### src/rtl/bcd_display_sequencer.sv
// Binary-to-BCD converter (double dabble, one bit per cycle) that then writes
// each BCD digit to its seven-segment decoder over a shared bus, one per cycle.
module bcd_display_sequencer #(
  parameter int DATA_W = 16,
  parameter int DIGITS = 5
) (
  input  logic              clk,
  input  logic              reset,
  input  logic              req,
  input  logic [DATA_W-1:0] data_in,
  output logic              busy,
  output logic              done,
  output logic [3:0]        digit_bcd,
  output logic [DIGITS-1:0] digit_we
);

  localparam int BCD_W = 4 * DIGITS;
  localparam int CNT_W = $clog2(DATA_W + 1);
  localparam int IDX_W = (DIGITS > 1) ? $clog2(DIGITS) : 1;
  localparam logic [DIGITS-1:0] WE_ONE = DIGITS'(1'b1);

  typedef enum logic [1:0] {
    ST_IDLE    = 2'd0,
    ST_CONVERT = 2'd1,
    ST_WRITE   = 2'd2,
    ST_DONE    = 2'd3
  } state_t;

  state_t             state_r, state_nx_s;
  logic [DATA_W-1:0]  shift_r;
  logic [BCD_W-1:0]   bcd_r;
  logic [BCD_W-1:0]   bcd_adj_s;
  logic [CNT_W-1:0]   cnt_r;
  logic [IDX_W-1:0]   idx_r;
  logic               busy_r, busy_nx_s;
  logic               done_r, done_nx_s;
  logic [3:0]         digit_bcd_r, digit_bcd_nx_s;
  logic [DIGITS-1:0]  digit_we_r, digit_we_nx_s;

  // Add 3 to every nibble that is 5 or more, so the following shift carries correctly.
  function automatic logic [BCD_W-1:0] add3_adjust(input logic [BCD_W-1:0] v);
    logic [BCD_W-1:0] r;
    logic [3:0]       nib;
    r = v;
    for (int i = 0; i < DIGITS; i++) begin
      nib = v[4*i +: 4];
      if (nib >= 4'd5) begin
        r[4*i +: 4] = nib + 4'd3;
      end else begin
        r[4*i +: 4] = nib;
      end
    end
    return r;
  endfunction

  // Mux-free digit select: OR of every nibble masked by its index match.
  function automatic logic [3:0] digit_at(input logic [BCD_W-1:0] v, input logic [IDX_W-1:0] idx);
    logic [3:0] r;
    r = 4'd0;
    for (int i = 0; i < DIGITS; i++) begin
      r = r | (v[4*i +: 4] & {4{idx == IDX_W'(i)}});
    end
    return r;
  endfunction

  assign bcd_adj_s = add3_adjust(bcd_r);

  // State register.
  always_ff @(posedge clk) begin
    if (reset) begin
      state_r <= ST_IDLE;
    end else begin
      state_r <= state_nx_s;
    end
  end

  // Next-state decode and next values of the registered outputs.
  always_comb begin
    state_nx_s     = state_r;
    busy_nx_s      = 1'b1;
    done_nx_s      = 1'b0;
    digit_we_nx_s  = '0;
    digit_bcd_nx_s = digit_bcd_r;
    case (state_r)
      ST_IDLE: begin
        busy_nx_s = 1'b0;
        if (req) begin
          state_nx_s = ST_CONVERT;
        end else begin
          state_nx_s = ST_IDLE;
        end
      end
      ST_CONVERT: begin
        if (cnt_r == CNT_W'(1)) begin
          state_nx_s = ST_WRITE;
        end else begin
          state_nx_s = ST_CONVERT;
        end
      end
      ST_WRITE: begin
        digit_bcd_nx_s = digit_at(bcd_r, idx_r);
        digit_we_nx_s  = WE_ONE << idx_r;
        if (idx_r == IDX_W'(DIGITS - 1)) begin
          state_nx_s = ST_DONE;
        end else begin
          state_nx_s = ST_WRITE;
        end
      end
      ST_DONE: begin
        done_nx_s  = 1'b1;
        state_nx_s = ST_IDLE;
      end
      default: begin
        busy_nx_s  = 1'b0;
        state_nx_s = ST_IDLE;
      end
    endcase
  end

  // Conversion datapath: capture, shift-add-3 steps, digit index.
  always_ff @(posedge clk) begin
    if (reset) begin
      shift_r <= '0;
      bcd_r   <= '0;
      cnt_r   <= '0;
      idx_r   <= '0;
    end else begin
      case (state_r)
        ST_IDLE: begin
          if (req) begin
            shift_r <= data_in;
            bcd_r   <= '0;
            cnt_r   <= CNT_W'(DATA_W);
            idx_r   <= '0;
          end
        end
        ST_CONVERT: begin
          bcd_r   <= {bcd_adj_s[BCD_W-2:0], shift_r[DATA_W-1]};
          shift_r <= {shift_r[DATA_W-2:0], 1'b0};
          cnt_r   <= cnt_r - CNT_W'(1);
        end
        ST_WRITE: begin
          idx_r <= idx_r + IDX_W'(1);
        end
        default: begin
          idx_r <= idx_r;
        end
      endcase
    end
  end

  // Output registers.
  always_ff @(posedge clk) begin
    if (reset) begin
      busy_r      <= 1'b0;
      done_r      <= 1'b0;
      digit_bcd_r <= 4'd0;
      digit_we_r  <= '0;
    end else begin
      busy_r      <= busy_nx_s;
      done_r      <= done_nx_s;
      digit_bcd_r <= digit_bcd_nx_s;
      digit_we_r  <= digit_we_nx_s;
    end
  end

  assign busy      = busy_r;
  assign done      = done_r;
  assign digit_bcd = digit_bcd_r;
  assign digit_we  = digit_we_r;

endmodule
### config.mk
export PLATFORM = ihp-sg13g2
export DESIGN_NAME = bcd_display_sequencer
export DESIGN_NICKNAME = d
export VERILOG_FILES = /design/src/rtl/bcd_display_sequencer.sv
export SDC_FILE = /design/constraint.sdc
export NUM_CORES = 1
export LEC_CHECK = 0
export ABC_AREA = 0
export BUFFER_PORTS_ARGS = -buffer_cell sg13g2_buf_2
export CORE_MARGIN = 20
export CORE_UTILIZATION = 25
export DETAILED_ROUTE_END_ITERATION = 8
export HOLD_SLACK_MARGIN = 0.06
export PLACE_DENSITY = 0.47
export SYNTH_ARGS = -nofsm -noshare
export SYNTH_HDL_FRONTEND = slang
export SYNTH_SLANG_ARGS = --single-unit
### constraint.sdc
create_clock -name clk -period 1 [get_ports clk]
set_input_delay 0.25 -clock clk [delete_from_list [all_inputs] [get_ports clk]]
set_output_delay 0.25 -clock clk [all_outputs]
set_load 0.005 [all_outputs]
== Word level (Yosys, flattened, before mapping) ==
Index checks and enable logic that the tools add are counted.
Operators by class
  reductions and logical operators: 7
  shifts and indexed selects: 1
  bitwise operators: 10
  add/sub/neg operators: 7
  multiplexer cells: 19
  multiply operators: 0
  equal/unequal tests: 9
  order comparisons: 5
  div/mod/pow operators: 0
Operators with widths (count)
  $pmux W20 S2: 1
  $pmux W16 S2: 1
  $and A4 B4 Y4: 5
  $ge A4 B3 Y1 const B: 5
  $mux W20: 1
  $add A4 B2 Y4 const B: 4
  $mux W16: 1
  $mux W4: 4
  $or A4 B4 Y4: 4
  $pmux W5 S2: 1
  $pmux W2 S4: 1
  $eq A3 B2 Y1 const B: 2
  $mux W3: 2
  $pmux W3 S2: 1
  $eq A5 B1 Y1 const B: 1
  $mux W5: 1
  $shl A1 B3 Y5 const A: 1
  $sub A5 B1 Y5 const B: 1
  $eq A2 B2 Y1 const B: 2
  $mux W1: 4
  $reduce_and A2 Y1: 2
  $reduce_bool A2 Y1: 2
  $add A3 B1 Y3 const B: 1
  $add A3 B2 Y3 const B: 1
  9 further kinds: 9
Storage, ports and cells
  input port bits: 19
  bits in registers: 57
  output and inout bits: 11
  bits in latches: 0
  RAM bits: 0
  memories kept: 0
  ROM bits: 0
  word-level logic and storage cells: 67

== Longest topological paths before layout ==
Gate-level depths: netlist of run 1.
  depth after elaboration: 6
  gate-level depth with buffers: 5
  depth with buffers taken out: 4

== Worst setup path after synthesis of run 1 ==
Ideal clock, no wire load.
  kind: input to register
  start: input port req
  end: register bcd_r[15]
  library setup time: 0.126 ns
  data arrival time: 0.704 ns
  path slack: 0.170 ns
  cell stages on the path: 5
  path through: or2_2 nand2_2 buf_2 o21ai_1 a21oi_1
On the way
  longest elaborated chain between the ends: 2
RTL lines
  from (decl): line 9  | input logic req,
  $ne A2 B2 Y1 (no source line)
  $reduce_and A2 Y1 (no source line)
  to (signal assigned): line 138  | bcd_r <= {bcd_adj_s[BCD_W-2:0], shift_r[DATA_W-1]};
  to (decl): line 31  | logic [BCD_W-1:0] bcd_r;
Every way passes these cells.
A chain may end at the register's enable or synchronous reset.

== Final worst setup path of run 1 ==
  start: register state_r[1]
  end: register shift_r[3]
On the way
  longest elaborated chain between the ends: 3
  elaborated cells between the ends (all ways): 6
  those cells by class: eq/ne (2); mux (1); reduce/logical (3)
RTL lines
  from (decl): line 29  | state_t state_r, state_nx_s;
  from (signal assigned): line 73  | state_r <= state_nx_s;
  $eq A2 B1 Y1 / $logic_not A2 Y1 (equally long branches): line 128  | case (state_r)
  $reduce_bool A2 Y1 (no source line) / $ne A2 B2 Y1 (equally long branches)
  $reduce_and A2 Y1 (no source line)
  to (signal assigned): line 131  | shift_r <= data_in;
  to (signal assigned): line 139  | shift_r <= {shift_r[DATA_W-2:0], 1'b0};
  to (decl): line 30  | logic [DATA_W-1:0] shift_r;
Several ways; a longest one is shown, not always the timed one.

==> results by group, run 1 <==
Floorplanning
  – Die Ht: 187 um
  – # rows: 38
  – Die area: 35100 um^2
  – Boundary pin count: 30
  – Initial core utilization: 25.7%
  – Num tapcells: 0
  – Die Wd: ~190 um
  – Core area: 21100 um^2

Timing
  – Max-slew violations: 0
  – Skew final: 0.00752 ns
  – Worst Tran Pin Value: 0.202 ns
  – Slew Limit Headroom: 92.0%
  – Crit share post-route: slightly above 90%
  – Fin. Hold Viols: 0
  – RSZ-0062 raised after global routing: no
  – Setup TNS: 0 ns
  – Final setup viols: 0
  – Tmin final: 0.935 ns
  – Highest Clock Rate: 1070 MHz
  – Final setup margin: roughly 0.065 ns
  – Pins over their fanout limit: 1

Hold path
  – Startpoint of the worst hold path: data_in[0]
  – Hold Path Stages: 3
  – Min-delay worst type: primary input to register
  – WHS Endpoint: shift_r[0]

Drt
  – DR pass1 iterations: 4
  – Post-Route WL: 10.6 mm
  – Vias post-DR: 2648
  – Residual DRC count: 0
  – Antenna-violating nets left: 0
  – Avg WL per Cell: 22.0 um
  – Vias per cell: 5.49
  – DR iter-0 viols: 110

Run status
  – Outcome: complete, but fails checks
  – Violated checks: max-fanout violations

Clock tree
  – Clk Tree Root Cell: buf_8
  – Cts bufs inserted: 17
  – Clock Sink Count: 57
  – CTS tree: built
  – H-Tree Level Count: 4
  – Clk Latency, worst-skew pair: 0.30 ns
  – Deepest clock path buffer count: 2
  – Clock Pin Slew Worst Setup and Hold Paths: 0.03 ns

Synth
  – Synth cell types: 28
  – Top-count cell post-synth: dfrbpq_1
  – Leading area contributor after synthesis: dfrbpq_1
  – Ys flop type: dfrbpq_1
  – Mapped cell area: 5430 um^2
  – Most frequent cells after synthesis: dfrbpq_1, nor2_1, o21ai_1
  – Seq/Total Area, Yosys: between 50 and 60%
  – Post-synthesis area per instance: 16.1 um^2
  – Yosys reg bits: 57
  – Area share of the largest cell type after synthesis: 51.4%
  – Yosys warnings: 1
  – Cell count after synthesis: around 340
  – Top cells by area, synth: dfrbpq_1, nor2_1, a22oi_1, o21ai_1, a221oi_1

Global route
  – Initial antenna violation count: 0
  – Total grt overflow: 0
  – Global-route wire length before repair: 17.0 mm
  – Vias in the first global route: roughly 2800
  – Largest net degree at the start of global routing: 17
  – GRT Overall Usage: under 10%

Worst setup path
  – CP required: ~1.1 ns
  – Crit path cell chain: buf_8 > inv_1 > nand2_2 > buf_4 > a221oi_1
  – Critical R2R Launch: state_r[1]
  – Arrival @ worst endpoint: 1.08 ns
  – Crit. End Element: register
  – Register-to-register setup slack: 0.07 ns
  – RR Endpoint: shift_r[3]
  – Crit path max-delay family: buffers and inverters
  – CP max FO: 8
  – CP bufs+invs: 3
  – Critical path class: register to register
  – Largest stage delay, worst path: 0.20 ns
  – CP Launch Type: register
  – FF-to-FF path depth: 5
  – Critical Path Slowest Stage Cell: dfrbpq_2

Finish
  – Layout Nets: 496
  – Share of layout cells above drive strength 1: between 10% and 20%
  – Fill count: 1375
  – Number of inserted diodes: 0
  – Area Overhead vs Synth: 34.4%

Place
  – DP HPWL: 8.19 mm
  – Worst slack at placement: 0.00571 ns
  – Final GP Congestion: 0.476
  – Count of buffers from port buffering: 29

Flow run
  – Maxcap violations: 0

Power
  – Leak Pwr: 904 nW
  – Pwr/cell area: roughly 960 nW/um^2
  – Worst vdd ir: 22200 uV
-- worst min-delay path: cells and delay by family --
family,cells,cell delay [ns]
AOI/OAI and AO/OA,1,0.05
buffers and inverters,1,0.06
and+or+nand+nor,1,0.03
-- cell families after synthesis --
family / share of synthesized area, %
AOI/OAI and AO/OA: 17.9
xor gates and xnor gates: 1.07
buffers and inverters: 5.61
DFF: 51.4
muxes: 2.34
other: 0.134
and+or+nand+nor: 21.5
-- layer usage --
layer	up-vias	part of all wire, %	wire, um	global-route usage (%)
Metal5	-	0	0	0
Metal4	0	0.91	96	0
Metal3	24	45	4800	7.08
Metal2	1163	54	5720	10.4
Metal1	1461	-	-	-
-- cell type report --
| cell class | count | area, um^2 | share of cell area (%) |
|---|---|---|---|
| Inverter | 17 | 92.5 | 1.27 |
| Clock inverter | 7 | 38.1 | 0.522 |
| Timing Repair Buffer | 84 | 869 | 11.9 |
| Tie cell | 57 | 414 | 5.67 |
| Clock buffer | 17 | 749 | 10.3 |
| Sequential cell | 57 | 2800 | 38.3 |
| Multi-Input combinational cell | 243 | 2340 | 32.0 |
-- cell usage in the layout, fill, tap and decap left out, drive strengths merged --
| cell type | count |
|---|---|
| a21o | 2 |
| a21oi | 17 |
| a221oi | 16 |
| a22oi | 26 |
| and2 | 5 |
| buf | 101 |
| dfrbpq | 57 |
| inv | 24 |
| mux2 | 7 |
| nand2 | 27 |
| nand2b | 11 |
| nand3 | 9 |
| nand3b | 6 |
| nand4 | 1 |
| nor2 | 51 |
| nor2b | 9 |
| nor3 | 14 |
| o21ai | 30 |
| or2 | 8 |
| tiehi | 57 |
| xor2 | 4 |
-- worst max-delay path by stage --
stage	startpoint	to	slack (ns)	cells after the start
after detailed placement	req	bcd_r[4]	0.006	7
after CTS	state_r[1]	shift_r[3]	0.03	5
final	state_r[1]	shift_r[3]	0.07	5
after floorplan	req	bcd_r[15]	0.17	5
after global placement	req	bcd_r[18]	0.002	7
after global routing	state_r[1]	shift_r[3]	0.002	5
-- state kept, by name, indices dropped and copies added (netlist names) --
register / cells
digit_bcd: 4
done: 1
cnt_r: 5
state_r: 2
digit_we: 5
busy: 1
shift_r: 16
idx_r: 3
bcd_r: 20
-- power breakdown --
part / switching [mW] / total [mW] / internal [mW]
clock network: 0.914 / 3.32 / 2.41
registers: 0.0327 / 3.24 / 3.21
logic: 0.230 / 0.427 / 0.196
total: 1.18 / 6.99 / 5.81
-- repair_timing --
action / 4_1_cts / 5_1_grt
gates resized for setup: 1 / 6
setup buffers: 0 / 2
hold buffers: 0 / 0
cloned: 0 / 0
setup endpoints to repair: 1 / 28
pin swaps: 0 / 1
-- through the flow --
stage	cells	power, mW	utilization, %	area, um^2	hold WS (ns)
global placement	456	3.69	30.7	6470	0.295
detailed placement	456	3.69	30.7	6470	0.294
global route	482	7.21	34.6	7300	0.152
floorplan	394	3.51	-	5840	0.275
CTS	480	7.04	34.4	7260	0.138
finish	482	6.99	34.6	7300	0.147
(Power assumes the default switching activity.)
==> run 2, diff against run 1 <==
- PLACE_DENSITY: 0.47 -> 0.5
- SETUP_SLACK_MARGIN: not set -> 0.02
==> results by group, run 2 (same netlist as run 1, synthesis figures left out) <==
Global route
  – Vias in the first global route: 2698 (-3.4%)
  – Initial antenna violation count: 0 (unchanged)
  – Total grt overflow: 0 (unchanged)
  – GRT Overall Usage: 4.14% (-0.13 points)
  – Global-route wire length before repair: 16.9 mm (-0.81%)
  – Largest net degree at the start of global routing: 17 (unchanged)

Clock tree
  – # hold bufs at CTS: 0 (unchanged)
  – Deepest clock path buffer count: 2 (unchanged)
  – Clk Tree Root Cell: buf_8
  – Clock Pin Slew Worst Setup and Hold Paths: 0.03 ns (about the same)
  – Clk Latency, worst-skew pair: 0.29 ns (about the same)
  – Clock Sink Count: 57 (unchanged)
  – H-Tree Level Count: 4 (unchanged)
  – CTS tree: built
  – Cts bufs inserted: 17 (unchanged)

Run status
  – Violated checks: max-fanout violations
  – Outcome: complete, but fails checks

Place
  – Placed instance area: 6380 um^2 (-1.4%)
  – Placed Cells incl. Taps: 455 (-0.22%)
  – Count of buffers from port buffering: 29 (unchanged)
  – Final GP Congestion: 0.477 (+0.21%)
  – DP HPWL: 8.05 mm (-1.7%)
  – Worst slack at placement: -0.000419 ns (-0.00613 ns)

Finish
  – Layout Cells excl Fill: 480 (-0.41%)
  – Fin area: 7220 um^2 (-1.0%)
  – Biggest regs: bcd_r x20, shift_r x16
  – Share of layout cells above drive strength 1: 16.9% (+0.48 points)
  – Commonest non-fill, non-tap cell in the layout: tiehi
  – Layout Nets: 494 (-0.40%)
  – Biggest register: bcd_r
  – Fill count: 1388 (+0.95%)
  – Number of inserted diodes: 0 (unchanged)
  – Core Util, Final: 34.2% (-0.36 points)
  – Area Overhead vs Synth: 33.0%
  – Commonest non-fill, non-tap cells in the layout: tiehi, dfrbpq_1, nor2_1, buf_2
  – Max reg flops: 20 (unchanged)

Worst setup path
  – Critical Path Slowest Stage Cell: dfrbpq_2
  – Largest stage delay, worst path: 0.22 ns (+0.02 ns)
  – Crit. End Element: register
  – CP max FO: 7 (-1)
  – Arrival @ worst endpoint: 1.06 ns (-0.02 ns)
  – CP required: 1.15 ns (about the same)
  – Crit path cell chain: or2_2 > nand2_2 > buf_2 > a221oi_1
  – CP Launch Type: register
  – CP bufs+invs: 1 (-2)
  – Critical path class: register to register
  – Crit path max-delay family: simple AND/OR/NAND/NOR gates

Drt
  – Avg WL per Cell: 21.6 um (-1.8%)
  – DR iter-0 viols: 121 (+10%)
  – Vias post-DR: 2618 (-1.1%)
  – Residual DRC count: 0 (unchanged)
  – Vias per cell: 5.45 (-0.72%)
  – Post-Route WL: 10.4 mm (-2.2%)
  – Antenna-violating nets left: 0 (unchanged)
  – DR pass1 iterations: 4 (unchanged)

Floorplanning
  – Die area: 35100 um^2 (unchanged)
  – Boundary pin count: 30 (unchanged)
  – Die Ht: 187 um (unchanged)
  – # rows: 38 (unchanged)
  – Num tapcells: 0 (unchanged)
  – Core area: 21100 um^2 (unchanged)
  – Initial core utilization: 25.7% (unchanged)
  – Die Wd: 187 um (unchanged)

Timing
  – Max-slew violations: 0 (unchanged)
  – Hold Slack: 0.153 ns (+0.00531 ns)
  – Skew final: 0.00310 ns (-0.00442 ns)
  – Worst Tran Pin Value: 0.200 ns (-0.00199 ns)
  – Crit share post-route: 90.9% (-2.6 points)
  – RSZ-0062 raised after global routing: yes
  – Pins over their fanout limit: 1 (unchanged)
  – Setup TNS: 0 ns (unchanged)
  – Fin. Hold Viols: 0 (unchanged)
  – Final setup margin: 0.0913 ns (+0.0258 ns)
  – Tmin final: 0.909 ns (-0.0258 ns)
  – Slew Limit Headroom: 92.0% (about the same)
  – Highest Clock Rate: 1100 MHz (+2.8%)
  – Final setup viols: 0 (unchanged)

Power
  – Pwr Total: 6.94 mW (-0.71%)
  – Worst vdd ir: 17100 uV (-23%)
  – Leak Pwr: 907 nW (+0.34%)
  – Pwr/cell area: 961 nW/um^2 (+0.34%)

Hold path
  – Min-delay worst type: primary input to register

Flow run
  – Maxcap violations: 0 (unchanged)
## run 2: cell types whose count changed in the layout (fill, tap and decap cells not counted)
| cell | before | now |
|---|---|---|
| nand2b_1 | 11 | 10 |
| inv_2 | 0 | 1 |
| inv_1 | 24 | 23 |
| buf_4 | 6 | 4 |
| buf_8 | 10 | 6 |
| nand2b_2 | 0 | 1 |
| buf_1 | 31 | 30 |
| dfrbpq_1 | 54 | 53 |
| buf_2 | 38 | 43 |
| dfrbpq_2 | 3 | 4 |
## run 2: path summary, 6_finish.rpt
kind                                    from            to  slack, ns  cells past startpoint
worst max-delay path              state_r[0]   shift_r[12]       0.09                      4
worst min-delay path              data_in[0]    shift_r[0]       0.15                      3
worst min register to register  digit_bcd[2]  digit_bcd[2]       0.30                      2
worst max register to register    state_r[0]   shift_r[12]       0.09                      4
## run 2: worst min-delay path, delay by kind of cell
kind                   cells  cell delay (ns)
buffers and inverters      1             0.06
AO/OA/AOI/OAI              1             0.06
AND/OR/NAND/NOR            1             0.04
## run 2: power breakdown
| group | switching [mW] | internal (mW) |
|---|---|---|
| clock | 0.881 | 2.41 |
| combinational | 0.227 | 0.184 |
| sequential | 0.0336 | 3.21 |
| total | 1.14 | 5.80 |
## run 2: layout make-up
type / count / area (um^2) / share of cell area, %
tie cells: 57 / 414 / 5.73
flip-flops and latches: 57 / 2800 / 38.8
multi-input cells: 243 / 2340 / 32.5
repair buffers: 82 / 784 / 10.9
clock buffers: 17 / 749 / 10.4
inverters: 17 / 94.3 / 1.31
clock inverters: 7 / 38.1 / 0.528
## run 2: per-layer routing
layer	share of wire, %	wire [um]	global-route usage, %	vias up
Metal3	44	4550	6.31	39
Metal5	0	0	0	-
Metal1	-	-	-	1449
Metal4	2.1	221	0	0
Metal2	54	5600	10.8	1130
## run 2: repair_timing
| action | CTS | global route |
|---|---|---|
| setup buffers | 1 | 0 |
| resized for setup | 3 | 8 |
| gates cloned | 0 | 0 |
| pin swaps | 0 | 1 |
| setup endpoints to repair | 12 | 42 |
==> run 3, diff against run 2 <==
- PLACE_DENSITY: 0.5 -> 0.52
- SETUP_SLACK_MARGIN: 0.02 -> not set
- clock period: 1 -> 0.8 ns (I/O delays scaled with it)
==> results by group, run 3 (same netlist as run 1, synthesis figures left out) <==
Timing
  – Max-slew violations: 0 (unchanged)
  – Setup TNS: -2.78 ns (-2.78 ns)
  – Fin. Hold Viols: 0 (unchanged)
  – Skew final: 0.0179 ns (+0.0148 ns)
  – Worst Tran Pin Value: 0.179 ns (-0.0211 ns)
  – Highest Clock Rate: 1090 MHz (-1.0%)
  – RSZ-0062 raised after global routing: yes
  – Pins over their fanout limit: 1 (unchanged)
  – Tmin final: 0.918 ns (+0.00935 ns)
  – Slew Limit Headroom: 92.9% (+0.84 points)
  – Crit share post-route: 115% (+24 points)
  – Final setup margin: -0.118 ns (-0.209 ns)
  – Final setup viols: 50 (+50)
  – Hold Slack: 0.103 ns (-0.0500 ns)

Worst setup path
  – CP max FO: 6 (-1)
  – CP required: 0.97 ns (-0.18 ns)
  – CP Launch Type: register
  – FF-to-FF path depth: 5 (+1)
  – Arrival @ worst endpoint: 1.09 ns (+0.03 ns)
  – Crit. End Element: register
  – Critical path class: register to register

Global route
  – Initial antenna violation count: 0 (unchanged)
  – Vias in the first global route: 2949 (+9.3%)
  – Global-route wire length before repair: 18.1 mm (+7.5%)
  – GRT Overall Usage: 4.47% (+0.33 points)
  – Largest net degree at the start of global routing: 17 (unchanged)
  – Total grt overflow: 0 (unchanged)

Drt
  – DR iter-0 viols: 68 (-44%)
  – Vias per cell: 5.55 (+1.7%)
  – DR pass1 iterations: 5 (+1)
  – Antenna-violating nets left: 0 (unchanged)
  – Wl on Metal2: 6.28 mm (+12%)
  – Residual DRC count: 0 (unchanged)
  – Vias post-DR: 2841 (+8.5%)
  – Wire length on Metal3: 4.74 mm (+4.2%)
  – Metal4 routed WL: 248 um (+12%)
  – Avg WL per Cell: 22.0 um (+1.8%)
  – Post-Route WL: 11.3 mm (+8.6%)

Run status
  – Outcome: complete, but fails checks
  – Violated checks: max-fanout violations, negative setup slack

Finish
  – Biggest regs: bcd_r x20, shift_r x16
  – Fin area: 7680 um^2 (+6.4%)
  – Commonest non-fill, non-tap cell in the layout: tiehi
  – Biggest register: bcd_r
  – Layout Nets: 526 (+6.5%)
  – Area Overhead vs Synth: 41.4%
  – Share of layout cells above drive strength 1: 20.9% (+4.0 points)
  – Commonest non-fill, non-tap cells in the layout: tiehi, buf_1, dfrbpq_1, nor2_1, buf_2
  – Max reg flops: 20 (unchanged)
  – Core Util, Final: 36.4% (+2.2 points)
  – Number of inserted diodes: 0 (unchanged)
  – Layout Cells excl Fill: 512 (+6.7%)

Floorplanning
  – Boundary pin count: 30 (unchanged)
  – # rows: 38 (unchanged)
  – Die Wd: 187 um (unchanged)
  – Core area: 21100 um^2 (unchanged)
  – Initial core utilization: 25.7% (unchanged)
  – Num tapcells: 0 (unchanged)
  – Die Ht: 187 um (unchanged)
  – Die area: 35100 um^2 (unchanged)

Place
  – Final GP Congestion: 0.484 (+1.5%)
  – Count of buffers from port buffering: 29 (unchanged)
  – Worst slack at placement: -0.137 ns (-0.137 ns)
  – Placed instance area: 6560 um^2 (+2.8%)
  – DP HPWL: 8.59 mm (+6.6%)
  – Placed Cells incl. Taps: 471 (+3.5%)

Power
  – Leak Pwr: 881 nW (-2.8%)
  – Worst vdd ir: 19400 uV (+13%)
  – Pwr Total: 8.77 mW (+26%)
  – Pwr/cell area: 1140 nW/um^2 (+19%)

Clock tree
  – Clock Sink Count: 57 (unchanged)
  – H-Tree Level Count: 4 (unchanged)
  – Clk Tree Root Cell: buf_8
  – CTS tree: built
  – Clk Latency, worst-skew pair: 0.30 ns (about the same)
  – Deepest clock path buffer count: 2 (unchanged)
  – Cts bufs inserted: 17 (unchanged)
  – Clock Pin Slew Worst Setup and Hold Paths: 0.03 ns (about the same)

Flow run
  – Maxcap violations: 0 (unchanged)

Hold path
  – Min-delay worst type: primary input to register
  – Hold Path Stages: 3 (unchanged)
## run 3: cell types whose count changed in the layout (fill, tap and decap cells not counted), sizes merged
cell,previous run,this run
buf,99,131
## run 3: path summary, 6_finish.rpt
kind                end  slack [ns]       start
max          state_r[0]       -0.12  state_r[0]
min reg2reg  shift_r[8]        0.31  shift_r[8]
min          shift_r[0]        0.10  data_in[0]
max reg2reg  state_r[0]       -0.12  state_r[0]
## run 3: worst max-delay path: stages, from the launching register on
cell      delay, ns
dfrbpq_2       0.21
nor2b_2        0.18
buf_1          0.10
nand4_1        0.08
buf_2          0.12
a21o_1         0.11
## run 3: power breakdown
part           total, mW  switching [mW]  internal (mW)
sequential          4.06          0.0422           4.01
clock               4.12            1.11           3.01
combinational      0.589           0.316          0.273
total               8.77            1.47           7.30
## run 3: area by class of cell
cell class                      count  area [um^2]
Timing Repair Buffer              114         1170
Sequential cell                    57         2810
Clock inverter                      7         38.1
Inverter                           17         94.3
Fill cell                        1375        13400
Multi-Input combinational cell    243         2410
Tie cell                           57          414
Clock buffer                       17          749
## run 3: what timing repair did
item                                    4_1_cts  5_1_grt
resized for setup                            21       19
hold buffers                                  0        0
hold endpoints to repair                      0        0
pin swaps                                    15       10
endpoints found under the setup margin       52       59
setup buffers                                 9        8
## run 3: per-layer routing
layer   share of wire, %  GRT usage [%]  vias to the layer above
Metal3                42           6.87                       56
Metal4               2.2              0                        0
Metal1                 -              -                     1522
Metal5                 0              0                        -
Metal2                56           11.6                     1263
